### src/rtl/hazard_ctrl.sv
// Pipeline hazard/stall controller: freezes on D-miss, stalls front end on I-miss/load-use, flushes IF/ID on redirect.
// Zero latency: control outputs are combinational from state and inputs; stall statistics and timeout are registered.
module hazard_ctrl #(
    parameter int CW           = 16,
    parameter int TW           = 8,
    parameter int MISS_TIMEOUT = 200
) (
    input  logic          clk,
    input  logic          rst,
    input  logic [4:0]    ID_Rs,
    input  logic [4:0]    ID_Rt,
    input  logic          ID_UsesRt,
    input  logic          EX_MemRead,
    input  logic [4:0]    EX_WR_out,
    input  logic          ID_BrTaken,
    input  logic          ID_Jump,
    input  logic          I_miss,
    input  logic          I_ready,
    input  logic          D_miss,
    input  logic          D_ready,
    output logic          PCWrite,
    output logic          IF_ID_Write,
    output logic          IF_ID_Flush,
    output logic          ID_EX_Write,
    output logic          ID_EX_Flush,
    output logic          EX_M_Write,
    output logic          M_WB_Flush,
    output logic [CW-1:0] stall_cnt,
    output logic [CW-1:0] lu_cnt,
    output logic          timeout_err
);

    typedef enum logic [1:0] {RUN, ISTALL, DSTALL} state_t;

    state_t        state_q, state_d;
    logic          i_pend_q, i_pend_d;
    logic [CW-1:0] stall_cnt_q, lu_cnt_q;
    logic [TW-1:0] wait_cnt_q, wait_cnt_d;
    logic          timeout_q;

    logic freeze, front, lu_hit, lu_sel, redir, not_ready;

    always_comb begin
        freeze = (state_q == DSTALL && !D_ready) || (state_q != DSTALL && D_miss);
        front  = !freeze && ((state_q == ISTALL && !I_ready) || (state_q == RUN && I_miss));
        lu_hit = EX_MemRead && (EX_WR_out != 5'd0) &&
                 ((EX_WR_out == ID_Rs) || (ID_UsesRt && EX_WR_out == ID_Rt));
        lu_sel = !freeze && !front && lu_hit;
        redir  = !freeze && !front && !lu_hit && (ID_BrTaken || ID_Jump);
        // "not ready" means a miss is still outstanding in the current stall state
        not_ready = (state_q == ISTALL && !I_ready) || (state_q == DSTALL && !D_ready);
    end

    always_comb begin
        PCWrite     = 1'b1;
        IF_ID_Write = 1'b1;
        IF_ID_Flush = 1'b0;
        ID_EX_Write = 1'b1;
        ID_EX_Flush = 1'b0;
        EX_M_Write  = 1'b1;
        M_WB_Flush  = 1'b0;
        if (!rst) begin
            PCWrite     = 1'b0;
            IF_ID_Write = 1'b0;
            IF_ID_Flush = 1'b1;
            ID_EX_Write = 1'b0;
            ID_EX_Flush = 1'b1;
            EX_M_Write  = 1'b0;
            M_WB_Flush  = 1'b1;
        end else if (freeze) begin
            PCWrite     = 1'b0;
            IF_ID_Write = 1'b0;
            ID_EX_Write = 1'b0;
            EX_M_Write  = 1'b0;
            M_WB_Flush  = 1'b1;
        end else if (front || lu_sel) begin
            PCWrite     = 1'b0;
            IF_ID_Write = 1'b0;
            ID_EX_Flush = 1'b1;
        end else if (redir) begin
            IF_ID_Flush = 1'b1;
        end
    end

    always_comb begin
        state_d  = state_q;
        i_pend_d = i_pend_q;
        case (state_q)
            RUN: begin
                if (D_miss) begin
                    state_d  = DSTALL;
                    i_pend_d = I_miss;
                end else if (I_miss) begin
                    state_d = ISTALL;
                end
            end
            ISTALL: begin
                if (D_miss) begin
                    state_d  = DSTALL;
                    i_pend_d = !I_ready;
                end else if (I_ready) begin
                    state_d = RUN;
                end
            end
            DSTALL: begin
                // an I-miss parked behind the D-miss resumes as soon as MEM is served
                if (D_ready) begin
                    state_d  = (i_pend_q || I_miss) ? ISTALL : RUN;
                    i_pend_d = 1'b0;
                end
            end
            default: state_d = RUN;
        endcase

        if (state_d != state_q || state_q == RUN)
            wait_cnt_d = '0;
        else if (wait_cnt_q != {TW{1'b1}})
            wait_cnt_d = wait_cnt_q + 1'b1;
        else
            wait_cnt_d = wait_cnt_q;
    end

    always_ff @(posedge clk) begin
        if (!rst) begin
            state_q     <= RUN;
            i_pend_q    <= 1'b0;
            stall_cnt_q <= '0;
            lu_cnt_q    <= '0;
            wait_cnt_q  <= '0;
            timeout_q   <= 1'b0;
        end else begin
            state_q    <= state_d;
            i_pend_q   <= i_pend_d;
            wait_cnt_q <= wait_cnt_d;
            if (!PCWrite && stall_cnt_q != {CW{1'b1}})
                stall_cnt_q <= stall_cnt_q + 1'b1;
            if (lu_sel && lu_cnt_q != {CW{1'b1}})
                lu_cnt_q <= lu_cnt_q + 1'b1;
            if (not_ready && wait_cnt_q == TW'(MISS_TIMEOUT - 1))
                timeout_q <= 1'b1;
        end
    end

    assign stall_cnt   = stall_cnt_q;
    assign lu_cnt      = lu_cnt_q;
    assign timeout_err = timeout_q;

endmodule

### config.mk
export PLATFORM = asap7
export DESIGN_NAME = hazard_ctrl
export DESIGN_NICKNAME = d
export VERILOG_FILES = /design/src/rtl/hazard_ctrl.sv
export SDC_FILE = /design/constraint.sdc
export NUM_CORES = 1
export LEC_CHECK = 0
export BUFFER_PORTS_ARGS = -buffer_cell BUFx4_ASAP7_75t_R
export CAP_MARGIN = 20
export CORE_MARGIN = 2.5
export CORE_UTILIZATION = 55
export CORNER = TC
export DETAILED_ROUTE_END_ITERATION = 7
export GPL_TIMING_DRIVEN = 0
export PLACE_DENSITY = 0.9
export SYNTH_ARGS = -nofsm -noshare
export SYNTH_HDL_FRONTEND = slang
export SYNTH_SLANG_ARGS = --single-unit
### constraint.sdc
# times in ps, capacitances in fF
create_clock -name clk -period 336 [get_ports clk]
set_input_delay 16.8 -clock clk [delete_from_list [all_inputs] [get_ports clk]]
set_output_delay 16.8 -clock clk [all_outputs]
set_load 5 [all_outputs]
### asap7_excerpts/config.mk
# Excerpt of asap7/config.mk
# The design's config.mk overrides what is set with ?=.
export DONT_USE_CELLS          = *x1p*_ASAP7* *xp*_ASAP7*
export DONT_USE_CELLS          += SDF* ICG*
export PLACE_DENSITY ?= 0.60
export MIN_ROUTING_LAYER       ?= M2
export MIN_CLK_ROUTING_LAYER   ?= M4
export MAX_ROUTING_LAYER       ?= M7
### asap7_excerpts/tech.lef
# Excerpt of asap7/lef/asap7_tech_1x_201209.lef
LAYER M2
  TYPE ROUTING ;
  DIRECTION HORIZONTAL ;
  WIDTH 0.018 ;
  PITCH 0.045 0.036 ;
END M2
LAYER M3
  TYPE ROUTING ;
  DIRECTION VERTICAL ;
  PITCH 0.036 ;
  WIDTH 0.018 ;
END M3
LAYER M4
  TYPE ROUTING ;
  DIRECTION HORIZONTAL ;
  PITCH 0.048 ;
  WIDTH 0.024 ;
END M4
LAYER M5
  TYPE ROUTING ;
  DIRECTION VERTICAL ;
  PITCH 0.048 ;
  WIDTH 0.024 ;
END M5
LAYER M6
  TYPE ROUTING ;
  DIRECTION HORIZONTAL ;
  PITCH 0.064 ;
  WIDTH 0.032 ;
END M6
LAYER M7
  TYPE ROUTING ;
  DIRECTION VERTICAL ;
  PITCH 0.064 ;
  WIDTH 0.032 ;
  TYPE ROUTING ;
  DIRECTION VERTICAL ;
END M7
# Excerpt of asap7/lef/asap7sc7p5t_28_R_1x_220121a.lef
SITE asap7sc7p5t
  CLASS CORE ;
  SIZE 0.054 BY 0.270 ;
END asap7sc7p5t
### asap7_excerpts/setRC.tcl
# Excerpt of asap7/setRC.tcl
# kohm/um and fF/um, for estimates until the routed wires are extracted.
set_layer_rc -layer M2 -resistance 4.62311E-02 -capacitance 1.84542E-01
set_layer_rc -layer M3 -resistance 3.63251E-02 -capacitance 1.53955E-01
set_layer_rc -layer M4 -resistance 2.03083E-02 -capacitance 1.89434E-01
set_layer_rc -layer M5 -resistance 1.93005E-02 -capacitance 1.71593E-01
set_layer_rc -layer M6 -resistance 1.18619E-02 -capacitance 1.76146E-01
set_layer_rc -layer M7 -resistance 1.25311E-02 -capacitance 1.47030E-01
set_wire_rc -signal -resistance 3.23151E-02 -capacitance 1.73323E-01
set_wire_rc -clock -resistance 5.13971E-02 -capacitance 1.44549E-01
### asap7_excerpts/cells.lib
/* Excerpt of the cell library that the flow read, with its values unchanged. Cells: for some kinds
   of gate, the type with the most total area after synthesis (run 1). It also covers part of the
   worst setup path after synthesis (run 1). Delay tables are given for some arcs of that path, cut
   to the rows and columns near its slews and loads. Where several tables fit an arc's edges, the
   slowest sets its delay; tables that set no delay on this path are left out. All files have the
   units and conditions of the first. Other cells, attributes and tables are omitted. */
/* asap7/lib/NLDM/asap7sc7p5t_AO_RVT_TT_nldm_211120.lib.gz */
library (asap7sc7p5t_AO_RVT_TT_nldm_211120) {
  delay_model : table_lookup;
  capacitive_load_unit (1,ff);
  leakage_power_unit : "1pW";
  time_unit : "1ps";
  voltage_unit : "1V";
  input_threshold_pct_fall : 50;
  input_threshold_pct_rise : 50;
  nom_temperature : 25;
  nom_voltage : 0.7;
  output_threshold_pct_fall : 50;
  output_threshold_pct_rise : 50;
  slew_lower_threshold_pct_fall : 10;
  slew_lower_threshold_pct_rise : 10;
  slew_upper_threshold_pct_fall : 90;
  slew_upper_threshold_pct_rise : 90;
  operating_conditions (PVT_0P7V_25C) {
    process : 1;
    temperature : 25;
    voltage : 0.7;
  }
  lu_table_template (delay_template_7x7_x1) {
    variable_1 : input_net_transition;
    variable_2 : total_output_net_capacitance;
  }
  cell (AO22x2_ASAP7_75t_R) {
    area : 0.1458;
    pin (Y) {
      direction : output;
      function : "(A1 * A2) + (B1 * B2)";
      max_capacitance : 92.16;
      timing () {
        related_pin : "B1";
        timing_sense : positive_unate;
        timing_type : combinational;
        when : "(!A1 * A2 * B2)";
        cell_fall (delay_template_7x7_x1) {
          index_1 ("10, 20");
          index_2 ("5.76, 11.52");
          values ( \
            "36.8891, 47.0587", \
            "39.8921, 50.0502" \
          );
        }
      }
    }
    pin (A1) {
      direction : input;
      capacitance : 0.510194;
    }
    pin (A2) {
      direction : input;
      capacitance : 0.558678;
    }
    pin (B1) {
      direction : input;
      capacitance : 0.546109;
    }
    pin (B2) {
      direction : input;
      capacitance : 0.584891;
    }
  }
}
/* asap7/lib/NLDM/asap7sc7p5t_INVBUF_RVT_TT_nldm_220122.lib.gz */
library (asap7sc7p5t_INVBUF_RVT_TT_nldm_211120) {
  lu_table_template (delay_template_7x7_x1) {
    variable_1 : input_net_transition;
    variable_2 : total_output_net_capacitance;
  }
  cell (BUFx12f_ASAP7_75t_R) {
    area : 0.26244;
    pin (Y) {
      direction : output;
      function : "A";
      max_capacitance : 368.64;
      timing () {
        related_pin : "A";
        timing_sense : positive_unate;
        timing_type : combinational;
        cell_fall (delay_template_7x7_x1) {
          index_1 ("20, 40");
          index_2 ("5.76, 11.52, 23.04");
          values ( \
            "21.6225, 23.9807, 27.9103", \
            "27.5888, 30.0249, 34.0631" \
          );
        }
      }
    }
    pin (A) {
      direction : input;
      capacitance : 2.34288;
    }
  }
  cell (INVx1_ASAP7_75t_R) {
    area : 0.04374;
    leakage_power () {
      value : 51.1588;
    }
    pin (Y) {
      direction : output;
      function : "!A";
      max_capacitance : 46.08;
    }
    pin (A) {
      direction : input;
      capacitance : 0.619928;
    }
  }
}
/* asap7/lib/NLDM/asap7sc7p5t_SEQ_RVT_TT_nldm_220123.lib */
library (asap7sc7p5t_SEQ_RVT_TT_nldm_220123) {
  lu_table_template (delay_template_7x7) {
    variable_1 : input_net_transition;
    variable_2 : total_output_net_capacitance;
  }
  cell (DFFHQNx1_ASAP7_75t_R) {
    area : 0.2916;
    leakage_power () {
      value : 229.737;
    }
    pin (QN) {
      direction : output;
      function : "IQN";
      max_capacitance : 46.08;
      timing () {
        related_pin : "CLK";
        timing_sense : non_unate;
        timing_type : rising_edge;
        cell_fall (delay_template_7x7) {
          index_1 ("5, 10, 20");
          index_2 ("2.88, 5.76");
          values ( \
            "58.9449, 71.3712", \
            "60.6831, 73.1098", \
            "63.9543, 76.3841" \
          );
        }
      }
    }
    pin (CLK) {
      direction : input;
      capacitance : 0.474736;
    }
    pin (D) {
      direction : input;
      capacitance : 0.558822;
    }
    ff (IQN,IQNN) {
      clocked_on : "CLK";
      next_state : "!D";
    }
  }
}
/* asap7/lib/NLDM/asap7sc7p5t_SIMPLE_RVT_TT_nldm_211120.lib.gz */
library (asap7sc7p5t_SIMPLE_RVT_TT_nldm_211120) {
  lu_table_template (delay_template_7x7_x1) {
    variable_1 : input_net_transition;
    variable_2 : total_output_net_capacitance;
  }
  cell (AND2x2_ASAP7_75t_R) {
    area : 0.08748;
    pin (Y) {
      direction : output;
      function : "(A * B)";
      max_capacitance : 92.16;
      timing () {
        related_pin : "B";
        timing_sense : positive_unate;
        timing_type : combinational;
        cell_fall (delay_template_7x7_x1) {
          index_1 ("20, 40");
          index_2 ("1.44, 2.88");
          values ( \
            "24.3725, 27.4639", \
            "30.8326, 34.0313" \
          );
        }
      }
    }
    pin (A) {
      direction : input;
      capacitance : 0.483326;
    }
    pin (B) {
      direction : input;
      capacitance : 0.526322;
    }
  }
  cell (NAND2x1_ASAP7_75t_R) {
    area : 0.08748;
    pin (Y) {
      direction : output;
      function : "(!A) + (!B)";
      max_capacitance : 46.08;
      timing () {
        related_pin : "A";
        timing_sense : negative_unate;
        timing_type : combinational;
        cell_rise (delay_template_7x7_x1) {
          index_1 ("10, 20");
          index_2 ("0.72, 1.44");
          values ( \
            "12.0925, 15.154", \
            "15.7507, 18.7545" \
          );
        }
      }
    }
    pin (A) {
      direction : input;
      capacitance : 0.990183;
    }
    pin (B) {
      direction : input;
      capacitance : 0.990331;
    }
  }
  cell (OR4x2_ASAP7_75t_R) {
    area : 0.11664;
    pin (Y) {
      direction : output;
      function : "(A) + (B) + (C) + (D)";
      max_capacitance : 92.16;
      timing () {
        related_pin : "A";
        timing_sense : positive_unate;
        timing_type : combinational;
        cell_fall (delay_template_7x7_x1) {
          index_1 ("20, 40, 80");
          index_2 ("2.88, 5.76");
          values ( \
            "48.3726, 55.7825", \
            "53.9506, 61.3299", \
            "64.7534, 72.1486" \
          );
        }
      }
    }
    pin (A) {
      direction : input;
      capacitance : 0.594252;
    }
    pin (B) {
      direction : input;
      capacitance : 0.551577;
    }
    pin (C) {
      direction : input;
      capacitance : 0.548324;
    }
    pin (D) {
      direction : input;
      capacitance : 0.565738;
    }
  }
  cell (XNOR2x2_ASAP7_75t_R) {
    area : 0.16038;
    leakage_power () {
      value : 236.537;
    }
    pin (Y) {
      direction : output;
      function : "(A * B) + (!A * !B)";
      max_capacitance : 92.16;
    }
    pin (A) {
      direction : input;
      capacitance : 0.972655;
    }
    pin (B) {
      direction : input;
      capacitance : 0.940348;
    }
  }
}
### Use of the excerpt's cells after synthesis (run 1)

Cells by type
* DFFHQNx1: count 44, total area 12.830 um^2
* XNOR2x2: count 14, total area 2.245 um^2
* INVx1: count 47, total area 2.056 um^2
* AND2x2: count 11, total area 0.962 um^2
* NAND2x1: count 9, total area 0.787 um^2
* OR4x2: count 5, total area 0.583 um^2
* BUFx12f: count 1, total area 0.262 um^2
* AO22x2: count 1, total area 0.146 um^2
* types not in the excerpt (25): count 159, total area 16.738 um^2
* total: count 291, total area 36.610 um^2

### Worst setup path after synthesis (run 1), arc by arc

No wires, ideal clock.

* path kind: reg-to-reg
* clock arrival at the launching flip-flop: 0.0 ps

Arcs
* DFFHQNx1: timing arc CLK to QN, transitions rise to fall, input slew 0.0 ps, load 3.78 fF, arc delay 61.1 ps
* OR4x2: timing arc A to Y, transitions fall to fall, input slew 40.6 ps, load 4.59 fF, arc delay 58.5 ps
* OR5x1: timing arc B to Y, transitions fall to fall, input slew 28.5 ps, load 2.29 fF, arc delay 54.1 ps
* AND2x2: timing arc B to Y, transitions fall to fall, input slew 27.5 ps, load 1.51 fF, arc delay 27.0 ps
* AO22x2: timing arc B1 to Y, transitions fall to fall, input slew 10.5 ps, load 5.86 fF, arc delay 37.2 ps
* BUFx12f: timing arc A to Y, transitions fall to fall, input slew 26.0 ps, load 7.67 fF, arc delay 24.2 ps
* NAND2x1: timing arc A to Y, transitions fall to rise, input slew 10.2 ps, load 0.55 fF, arc delay 11.4 ps
* AND3x2: timing arc B to Y, transitions rise to rise, input slew 12.2 ps, load 0.56 fF, arc delay 27.0 ps

* arrival time: 300.5 ps
* required time: 315.9 ps
* slack: 15.3 ps

==> metrics.md, run 1 <==
| Metric | Value |
|---|---|
| Status | finished with violations |
| Failing checks | negative setup slack |
| Worst-skew pair later-pin latency | 56 ps |
| Final setup margin | -11.1 ps |
| Synthesized-area fraction occupied by xor and xnor cells | 0.0657 |
| Slew Limit Fails | 0 |
| Most common cell after layout, fill and taps aside | BUFx4 |
| Unrepaired setup endpoints after global routing | yes |
| PortBufs | 64 |
| Nets | 406 |
| Setup violations, final | 1 |
| Achievable frequency | 2.88 GHz |
| Total track usage | 0.0560 |
| 1st-iter DRT viols | 47 |
| Die height | 13.2 um |
| Vias per Instance | 6.60 |
| Mapped Area | 36.6 sq um |
| Critical Path AT | 330 ps |
| DRC viols | 0 |
| Clock buffer depth | 2 |
| CTS Buf Count | 5 |
| Via count of the first global-routing pass | 2718 |
| Dpl hpwl | 655 um |
| Hold path depth | 4 |
| Asr flop ratio synth | 0 |
| WL M3 | 391 um |
| Wirelength, routed | 825 um |
| Post-synthesis register bit count | 44 |
| M2 Use GR | 0.109 |
| M3 usage | 0.112 |
| Routed Antenna Nets | 0 |
| Pwr dens | 6290 mW/mm^2 |
| IO Count | 65 |
| Die width | 13.2 um |
| Crit end category | output port |
| Pin count of the biggest net entering global routing | 15 |
| CTS clock-pin slew for the worst setup and hold paths | 43 ps |
| Mapped Cells | 291 |
| Type of origin of the critical path | flop |
| Crit path cell chain | BUFx3, AND2x4, OA21x2, AO21x1, OR3x1, OA211x2, INVx2, BUFx6f |
| Worst setup path class | flop to output port |
| Grt total ovfl | 0 |
| Avg Cell Area, Syn | 0.126 sq um |
| HP Class | input pin to flop |
| Floorplan Core Area | 63.4 sq um |
| Overall Power | 298 uW |
| Syn nets | 316 |
| Global-route wire length before repair | 1300 um |
| CP Max Fanout | 4 |
| Htree depth | 2 |
| Sequential fraction of the synthesis area | 0.350 |
| Wire length on M4 | 83 um |
| M2 WL | 292 um |
| RD Place Congestion | 0.541 |
| Slowest-stage cell, CP | DFFHQNx1 |
| Area grow syn2layout | 29.2% |
| Grt peak-use layer | M3 |
| Synth Warn # | 1 |
| Worst EP required | 319 ps |
| Post-synthesis adder-cell area fraction | 0 |
| CP max stage delay | 67 ps |
| Diode count | 0 |
| Commonest cells after routing, fill and taps aside | BUFx4, INVx1, DFFHQNx1 |
| Pre-CTS WS | -2.76 ps |
| CTS tree | done |
| Worst VDD drop | 2.28 mV |
| Fin crit share | 1.03 |
| CTS sink cnt | 44 |
| DRT Pass-1 Iters | 3 |
| Row cnt | 29 |
| GR Util M4 | 0.0272 |
| Ys flop type | DFFHQNx1 |
| Simple-Gate Fraction of Synth Area | 0.258 |
| Slew @ Worst Pin | 59.1 ps |
| Main combinational cell family by area after synthesis | simple AND/OR/NAND/NOR gates |
| Post-synth cell types | 33 |
| Leak | 49.1 nW |
| Final hold viol count | 0 |
| Rel. slew slack | 0.815 |
| Max Cap Viol | 0 |
| Complex-gate fraction of the synthesized area | 0.238 |
| Clk root buf | BUFx2 |
| R2R depth | 7 |
| Share of cells above drive strength 1 | 0.469 |
| Routed wire per std cell | 1.88 um |
| Initial Util | 0.577 |
| Die area | 173 sq um |
| Vias | 2904 |
| Period minus WS final | 347 ps |
| Clock skew | 5.55 ps |
synth_stat cells (2+ instances only):
cell type,count,area (sq um)
AOI21x1,9,1.05
NOR2x1,7,0.612
AND5x1,2,0.233
OA21x2,6,0.612
AOI211x1,4,0.700
INVx1,47,2.06
OR5x2,2,0.262
NAND2x1,9,0.787
OR3x1,22,1.92
OA211x2,17,1.98
AO21x1,16,1.40
AND3x2,5,0.510
OR4x2,5,0.583
AO31x2,2,0.467
OAI21x1,17,1.98
AND2x2,11,0.962
OR4x1,11,1.12
OR2x2,7,0.612
XNOR2x2,14,2.25
BUFx2,9,0.656
AND3x1,10,0.875
DFFHQNx1,44,12.8
OR5x1,5,0.583
path summary, 6_finish.rpt:
kind                              endpoint  slack (ps)                     start
setup / recovery               ID_EX_Flush         -11     state_q[0]$_SDFF_PN0_
hold / removal       state_q[1]$_SDFF_PN0_          10                   D_ready
setup reg to reg   lu_cnt[12]$_SDFFE_PN0P_           6    lu_cnt[0]$_SDFFE_PN0P_
hold reg to reg   timeout_err$_SDFFE_PN0P_          53  timeout_err$_SDFFE_PN0P_
cell families after synthesis:
group           Yosys count
xor+xnor                 15
buf+inv                  59
simple gates             99
compound gates           74
flops                    44
what timing repair did:
| item | 4_1_cts | 5_1_grt |
|---|---|---|
| hold buffers | 2 | 0 |
| setup endpoints to repair | 6 | 7 |
| pin swaps | 3 | 4 |
| setup buffers | 6 | 11 |
| endpoints found under the hold margin | 2 | 0 |
| resized for setup | 6 | 1 |
area by class of cell:
type / count / area (sq um)
multi-input combinational: 188 / 20.7
fill: 323 / 16.1
sequential: 44 / 12.8
timing repair buffer: 83 / 8.21
inverter: 47 / 2.07
tap: 58 / 1.69
buffer: 12 / 1.17
clock buffer: 6 / 0.481
clock inverter: 2 / 0.175
where the power goes:
part | switching (mW) | leakage, nW | internal [mW] | total, mW
combinational | 0.0288 | 38.8 | 0.0331 | 0.0619
sequential | 0.00175 | 9.66 | 0.157 | 0.158
clock | 0.0533 | 0.682 | 0.0239 | 0.0772
critical path, delay by kind of cell, from the launching register on:
kind	cells	cell delay, ps
AO/OA/AOI/OAI	3	92
buffers and inverters	3	58
flip-flops	1	67
AND/OR/NAND/NOR	2	55
routing by layer:
layer | vias up | part of all wire
M7 | - | 0
M6 | 0 | 0
M5 | 0 | 0.070
M4 | 48 | 0.10
M3 | 171 | 0.47
M2 | 1493 | 0.35
M1 | 1192 | -
sequential cells by signal, indices dropped and copies added (netlist names):
register / flops
state_q: 2
timeout_err: 1
wait_cnt_q: 8
i_pend_q: 1
stall_cnt: 16
lu_cnt: 16
metrics by stage:
step	util	TNS, ps	instances	hold slack [ps]	area [sq um]
2_1_floorplan	-	0	291	26.3	36.6
3_3_place_gp	0.707	0	413	53.5	44.8
3_5_place_dp	0.707	-2.76	413	54.1	44.8
4_1_cts	0.730	-3.71	429	8.87	46.3
5_1_grt	0.746	-19.1	440	8.13	47.3
6_report	0.746	-11.1	440	9.84	47.3
Power figures use the tool's default switching activity.
==> inputs of run 2 (changes only) <==
--- a/config.mk
+++ b/config.mk
@@ -8,11 +8,11 @@
 export BUFFER_PORTS_ARGS = -buffer_cell BUFx4_ASAP7_75t_R
 export CAP_MARGIN = 20
 export CORE_MARGIN = 2.5
-export CORE_UTILIZATION = 55
+export CORE_UTILIZATION = 35
 export CORNER = TC
 export DETAILED_ROUTE_END_ITERATION = 7
 export GPL_TIMING_DRIVEN = 0
-export PLACE_DENSITY = 0.9
+export PLACE_DENSITY = 0.65
 export SYNTH_ARGS = -nofsm -noshare
 export SYNTH_HDL_FRONTEND = slang
 export SYNTH_SLANG_ARGS = --single-unit
==> metrics.md, run 2 (same netlist as run 1, synthesis figures left out) <==
| Metric | Value |
|---|---|
| Status | complete, no violations (was finished with violations) |
| Final setup margin | 0.946 ps (was -11.1 ps) |
| Worst VDD drop | 2.00 mV (was 2.28 mV) |
| Area grow syn2layout | 32.6% (was 29.2%) |
| CP max stage delay | 60 ps (was 67 ps) |
| Crit end category | output port (unchanged) |
| Pre-CTS WS | -2.39 ps (was -2.76 ps) |
| Via count of the first global-routing pass | 2696 (was 2718) |
| Total track usage | 0.0435 (was 0.0560) |
| Vias per Instance | 6.36 (was 6.60) |
| Slew @ Worst Pin | 58.2 ps (was 59.1 ps) |
| Layout fillers | 558 (was 323) |
| Critical Path AT | 318 ps (was 330 ps) |
| Achievable frequency | 2.98 GHz (was 2.88 GHz) |
| Grt total ovfl | 0 (unchanged) |
| CTS clock-pin slew for the worst setup and hold paths | 41 ps (was 43 ps) |
| HP Class | input pin to flop (unchanged) |
| Fin crit share | 0.997 (was 1.03) |
| Max Cap Viol | 0 (unchanged) |
| Most common cell after layout, fill and taps aside | BUFx4 (unchanged) |
| Pwr dens | 6670 mW/mm^2 (was 6290 mW/mm^2) |
| Worst setup path class | flop to output port (unchanged) |
| Unrepaired setup endpoints after global routing | yes (unchanged) |
| Die width | 15.2 um (was 13.2 um) |
| Vias | 2927 (was 2904) |
| CP Max Fanout | 8 (was 4) |
| Fin Hold WS | 10.3 ps (was 9.84 ps) |
| Clock buffer depth | 2 (unchanged) |
| Pin count of the biggest net entering global routing | 14 (was 15) |
| Die area | 232 sq um (was 173 sq um) |
| Worst EP required | 319 ps (about the same) |
| WL M3 | 392 um (was 391 um) |
| M2 WL | 321 um (was 292 um) |
| Bufs and invs on worst path | 3 (unchanged) |
| DRT Pass-1 Iters | 3 (unchanged) |
| Most used cell, CP | BUFx6f |
| Nets | 410 (was 406) |
| Type of origin of the critical path | flop (unchanged) |
| Share of cells above drive strength 1 | 0.474 (was 0.469) |
| IO Count | 65 (unchanged) |
| Slowest-stage cell, CP | DFFHQNx1 (unchanged) |
| Row cnt | 37 (was 29) |
| Wirelength, routed | 848 um (was 825 um) |
| Clock skew | 5.94 ps (was 5.55 ps) |
| Die height | 15.2 um (was 13.2 um) |
| Diode count | 0 (unchanged) |
| Routed Antenna Nets | 0 (unchanged) |
| Delay-heaviest family, CP | simple AND/OR/NAND/NOR gates (was compound AO/OA/AOI/OAI gates) |
| Sequential cell area | 12.8 sq um (unchanged) |
| Initial Util | 0.361 (was 0.577) |
| Global-route wire length before repair | 1320 um (was 1300 um) |
| Routed wire per std cell | 1.84 um (was 1.88 um) |
| Final hold viol count | 0 (unchanged) |
| PortBufs | 64 (unchanged) |
| Commonest cells after routing, fill and taps aside | BUFx4, INVx1, DFFHQNx1 (unchanged) |
| Htree depth | 2 (unchanged) |
| Wire length on M4 | 102 um (was 83 um) |
| Floorplan Core Area | 101 sq um (was 63.4 sq um) |
| CTS sink cnt | 44 (unchanged) |
| 1st-iter DRT viols | 55 (was 47) |
| Top Layer Used | M5 (unchanged) |
| Period minus WS final | 335 ps (was 347 ps) |
| Dpl hpwl | 690 um (was 655 um) |
| Leak | 51.0 nW (was 49.1 nW) |
| Rel. slew slack | 0.818 (was 0.815) |
| Clk root buf | BUFx2 (unchanged) |
| Setup violations, final | 0 (was 1) |
| Crit path cell chain | BUFx6f, OR3x2, AO21x1, OR3x1, OA211x2, INVx2, BUFx6f (was BUFx3, AND2x4, OA21x2, AO21x1, OR3x1, OA211x2, INVx2, BUFx6f) |
| RD Place Congestion | 0.540 (was 0.541) |
| Worst-skew pair later-pin latency | 56 ps (about the same) |
| CTS Buf Count | 5 (unchanged) |
| Area of the multi-input gates | 20.7 sq um (unchanged) |
| DRC viols | 0 (unchanged) |
| Slew Limit Fails | 0 (unchanged) |
| CTS tree | done (unchanged) |
-- run 2: changes by cell type in the layout (fill, tap and decap cells not counted), sizes merged --
cell	change
BUF	+6
INV	-2
-- run 2: worst min-delay path, stage by stage --
cell and delay, ps:
BUFx4 20, OR3x1 21, AOI21x1 10, BUFx2 19
-- run 2: final cells by class --
cell class / instances / area share
multi-input cells: 188 / 0.426
flip-flops and latches: 44 / 0.264
repair buffers: 87 / 0.177
well taps: 74 / 0.0444
inverters: 47 / 0.0426
plain buffers: 12 / 0.0252
clock buffers: 8 / 0.0204
-- run 2: report_power, final --
part	internal [mW]	leakage, nW	switching [mW]
Sequential	0.157	9.66	0.00177
Clock	0.0529	1.26	0.0512
Combinational	0.0328	40.1	0.0284
Total	0.242	51.0	0.0814
-- run 2: metrics by stage --
stage                     setup TNS, ps  total power, mW   util  cell area (sq um)  instances
after floorplan                       0            0.204      -               36.6        291
after global placement                0            0.222  0.447               45.3        429
after detailed placement          -2.39            0.222  0.447               45.3        429
after CTS                         -1.77            0.324  0.463               46.9        443
after global routing              -9.84            0.333  0.479               48.6        460
final                                 0            0.324  0.479               48.6        460
-- run 2: worst paths after layout --
path	endpoint	from	cells after the start	slack [ps]
worst max-delay path	ID_EX_Flush	state_q[1]$_SDFF_PN0_	7	0.9
worst min-delay path	state_q[1]$_SDFF_PN0_	D_ready	4	10
worst max register to register	lu_cnt[12]$_SDFFE_PN0P_	lu_cnt[9]$_SDFFE_PN0P_	7	8
worst min register to register	timeout_err$_SDFFE_PN0P_	timeout_err$_SDFFE_PN0P_	1	52
-- run 2: repair_timing --
item / in CTS / in global routing
hold endpoints to repair: 2 / 0
setup endpoints to repair: 4 / 11
resized for setup: 5 / 3
pin swaps: 1 / 5
hold buffers: 2 / 0
setup buffers: 4 / 17
-- run 2: metal layers --
metal,up-vias,global-route usage
M1,1200,-
M2,1547,0.0898
M3,145,0.0829
M4,35,0.0280
M5,0,0.0120
M6,0,0
M7,-,0
==> inputs of run 3 (changes only) <==
==> constraint.sdc (replaced) <==
# times in ps, capacitances in fF
create_clock -name clk -period 336 [get_ports clk]
set_input_delay 33.6 -clock clk [delete_from_list [all_inputs] [get_ports clk]]
set_output_delay 33.6 -clock clk [all_outputs]
set_load 5 [all_outputs]
==> metrics.md, run 3 (same netlist as run 1, synthesis figures left out) <==
| Metric | Value |
|---|---|
| Status | finished with violations (was complete, no violations) |
| Failing checks | negative setup slack |
| Share of cells above drive strength 1 | 0.478 (was 0.474) |
| Critical Path AT | 315 ps (was 318 ps) |
| CTS Buf Count | 5 (unchanged) |
| Die area | 232 sq um (unchanged) |
| Most common cell after layout, fill and taps aside | BUFx4 (unchanged) |
| Vias per Instance | 6.34 (was 6.36) |
| Die width | 15.2 um (unchanged) |
| Overall Power | 326 uW (was 324 uW) |
| RD Place Congestion | 0.540 (unchanged) |
| Routed Antenna Nets | 0 (unchanged) |
| Slowest-stage cell, CP | DFFHQNx1 (unchanged) |
| Reg2reg start | lu_cnt[9]$_SDFFE_PN0P_ (unchanged) |
| Type of origin of the critical path | flop (unchanged) |
| Final core occ | 0.482 (was 0.479) |
| Pin count of the biggest net entering global routing | 14 (unchanged) |
| Total track usage | 0.0438 (was 0.0435) |
| R2R depth | 7 (unchanged) |
| CP max stage delay | 66 ps (was 60 ps) |
| Hold Path End | state_q[1]$_SDFF_PN0_ (unchanged) |
| Die height | 15.2 um (unchanged) |
| IO Count | 65 (unchanged) |
| Bufs and invs on worst path | 3 (unchanged) |
| Most used cell, CP | BUFx6f (unchanged) |
| DRC viols | 0 (unchanged) |
| Min-delay src | D_miss (was D_ready) |
| Clock buffer depth | 2 (unchanged) |
| HP Class | input pin to flop (unchanged) |
| Area grow syn2layout | 33.4% (was 32.6%) |
| Sequential cell area | 12.8 sq um (unchanged) |
| Worst VDD drop | 1.97 mV (was 2.00 mV) |
| Layout fillers | 563 (was 558) |
| Achievable frequency | 2.87 GHz (was 2.98 GHz) |
| 1st-iter DRT viols | 79 (was 55) |
| Leak | 51.6 nW (was 51.0 nW) |
| Setup violations, final | 3 (was 0) |
| Routed wire per std cell | 1.85 um (was 1.84 um) |
| Rel. slew slack | 0.819 (was 0.818) |
| Floorplan Core Area | 101 sq um (unchanged) |
| Diode count | 0 (unchanged) |
| Period minus WS final | 349 ps (was 335 ps) |
| Grt total ovfl | 0 (unchanged) |
| Worst EP required | 302 ps (was 319 ps) |
| Crit end category | output port (unchanged) |
| Delay-heaviest family, CP | compound AO/OA/AOI/OAI gates (was simple AND/OR/NAND/NOR gates) |
| Worst-skew pair later-pin latency | 57 ps (was 56 ps) |
| Fin crit share | 1.04 (was 0.997) |
| Final hold viol count | 0 (unchanged) |
| Vias | 2935 (was 2927) |
| Dpl hpwl | 690 um (unchanged) |
| Nets | 413 (was 410) |
| Slew Limit Fails | 0 (unchanged) |
| CTS hold repair buffers | 0 (was 2) |
| R2R setup slack | 8 ps (about the same) |
| Hold path depth | 3 (was 4) |
| FF-to-FF End | lu_cnt[12]$_SDFFE_PN0P_ (unchanged) |
| Slew @ Worst Pin | 57.8 ps (was 58.2 ps) |
| Via count of the first global-routing pass | 2717 (was 2696) |
| CP Max Fanout | 5 (was 8) |
| Area of the multi-input gates | 20.7 sq um (unchanged) |
| PortBufs | 64 (unchanged) |
| CTS tree | done (unchanged) |
| Clk root buf | BUFx2 (unchanged) |
| Row cnt | 37 (unchanged) |
| CTS sink cnt | 44 (unchanged) |
| Crit path cell chain | BUFx6f, AND2x4, OA21x2, AO21x1, OR3x1, OA211x2, INVx2, BUFx6f (was BUFx6f, OR3x2, AO21x1, OR3x1, OA211x2, INVx2, BUFx6f) |
| Final setup margin | -12.9 ps (was 0.946 ps) |
| Clock skew | 6.36 ps (was 5.94 ps) |
| Commonest cells after routing, fill and taps aside | BUFx4, INVx1, DFFHQNx1 (unchanged) |
| Htree depth | 2 (unchanged) |
| CTS clock-pin slew for the worst setup and hold paths | 40 ps (was 41 ps) |
| Unrepaired setup endpoints after global routing | yes (unchanged) |
| Global-route wire length before repair | 1330 um (was 1320 um) |
| DRT Pass-1 Iters | 3 (unchanged) |
| Worst setup path class | flop to output port (unchanged) |
| Max Cap Viol | 0 (unchanged) |
| Pwr dens | 6670 mW/mm^2 (about the same) |
| Wirelength, routed | 855 um (was 848 um) |
| Initial Util | 0.361 (unchanged) |
-- run 3: repair_timing --
action,4_1_cts,5_1_grt
endpoints found under the setup margin,6,11
gates resized for setup,8,0
cloned,0,0
hold endpoints to repair,0,0
pin swaps,5,5
setup buffers,9,17
-- run 3: worst register-to-register path, delay by kind of cell, from the launching register on --
kind | cells | stage delay, ps
AOI/OAI and AO/OA | 2 | 47
buffers and inverters | 1 | 26
DFF | 1 | 71
and+or+nand+nor | 4 | 182
-- run 3: metrics by stage --
step	setup slack, ps	TNS (ps)	hold slack (ps)	std cells	cell area [sq um]
finish	-12.9	-33.0	9.37	463	48.8
global route	-23.7	-79.1	6.61	463	48.8
CTS	-13.3	-13.3	7.24	446	47.4
detailed placement	-2.39	-2.39	53.8	429	45.3
global placement	0.348	0	53.7	429	45.3
floorplan	15.3	0	43.1	291	36.6
-- run 3: how the worst max path moves through the flow --
stage,start,to,slack [ps],cells past startpoint
6_report,state_q[0]$_SDFF_PN0_,ID_EX_Flush,-13,8
5_1_grt,state_q[0]$_SDFF_PN0_,PCWrite,-24,7
3_3_place_gp,stall_cnt[0]$_SDFFE_PN0P_,stall_cnt[8]$_SDFFE_PN0P_,0.3,7
3_5_place_dp,stall_cnt[0]$_SDFFE_PN0P_,stall_cnt[8]$_SDFFE_PN0P_,-2,7
4_1_cts,state_q[0]$_SDFF_PN0_,ID_EX_Flush,-13,7
2_1_floorplan,stall_cnt[0]$_SDFFE_PN0P_,stall_cnt[8]$_SDFFE_PN0P_,15,7
-- run 3: report_power, final --
group	total (mW)	internal (mW)	leakage (nW)	switching, mW
combinational	0.0625	0.0338	40.7	0.0287
sequential	0.158	0.157	9.66	0.00178
clock	0.105	0.0529	1.26	0.0517
-- run 3: final cells by class --
cell class / instances / area share
timing repair buffer: 90 / 0.182
tap: 74 / 0.0442
clock buffer: 8 / 0.0203
inverter: 47 / 0.0424
sequential: 44 / 0.263
buffer: 12 / 0.0251
multi-input combinational: 188 / 0.423
-- run 3: per-layer routing --
metal  up-vias  wire length (um)  GRT usage  share of wire
M1        1206                 -          -              -
M2        1556               325     0.0898           0.38
M3         137               394     0.0838           0.46
M4          36               101     0.0283           0.12
M5           0                34     0.0125          0.040
M6           0                 0          0              0
M7           -                 0          0              0
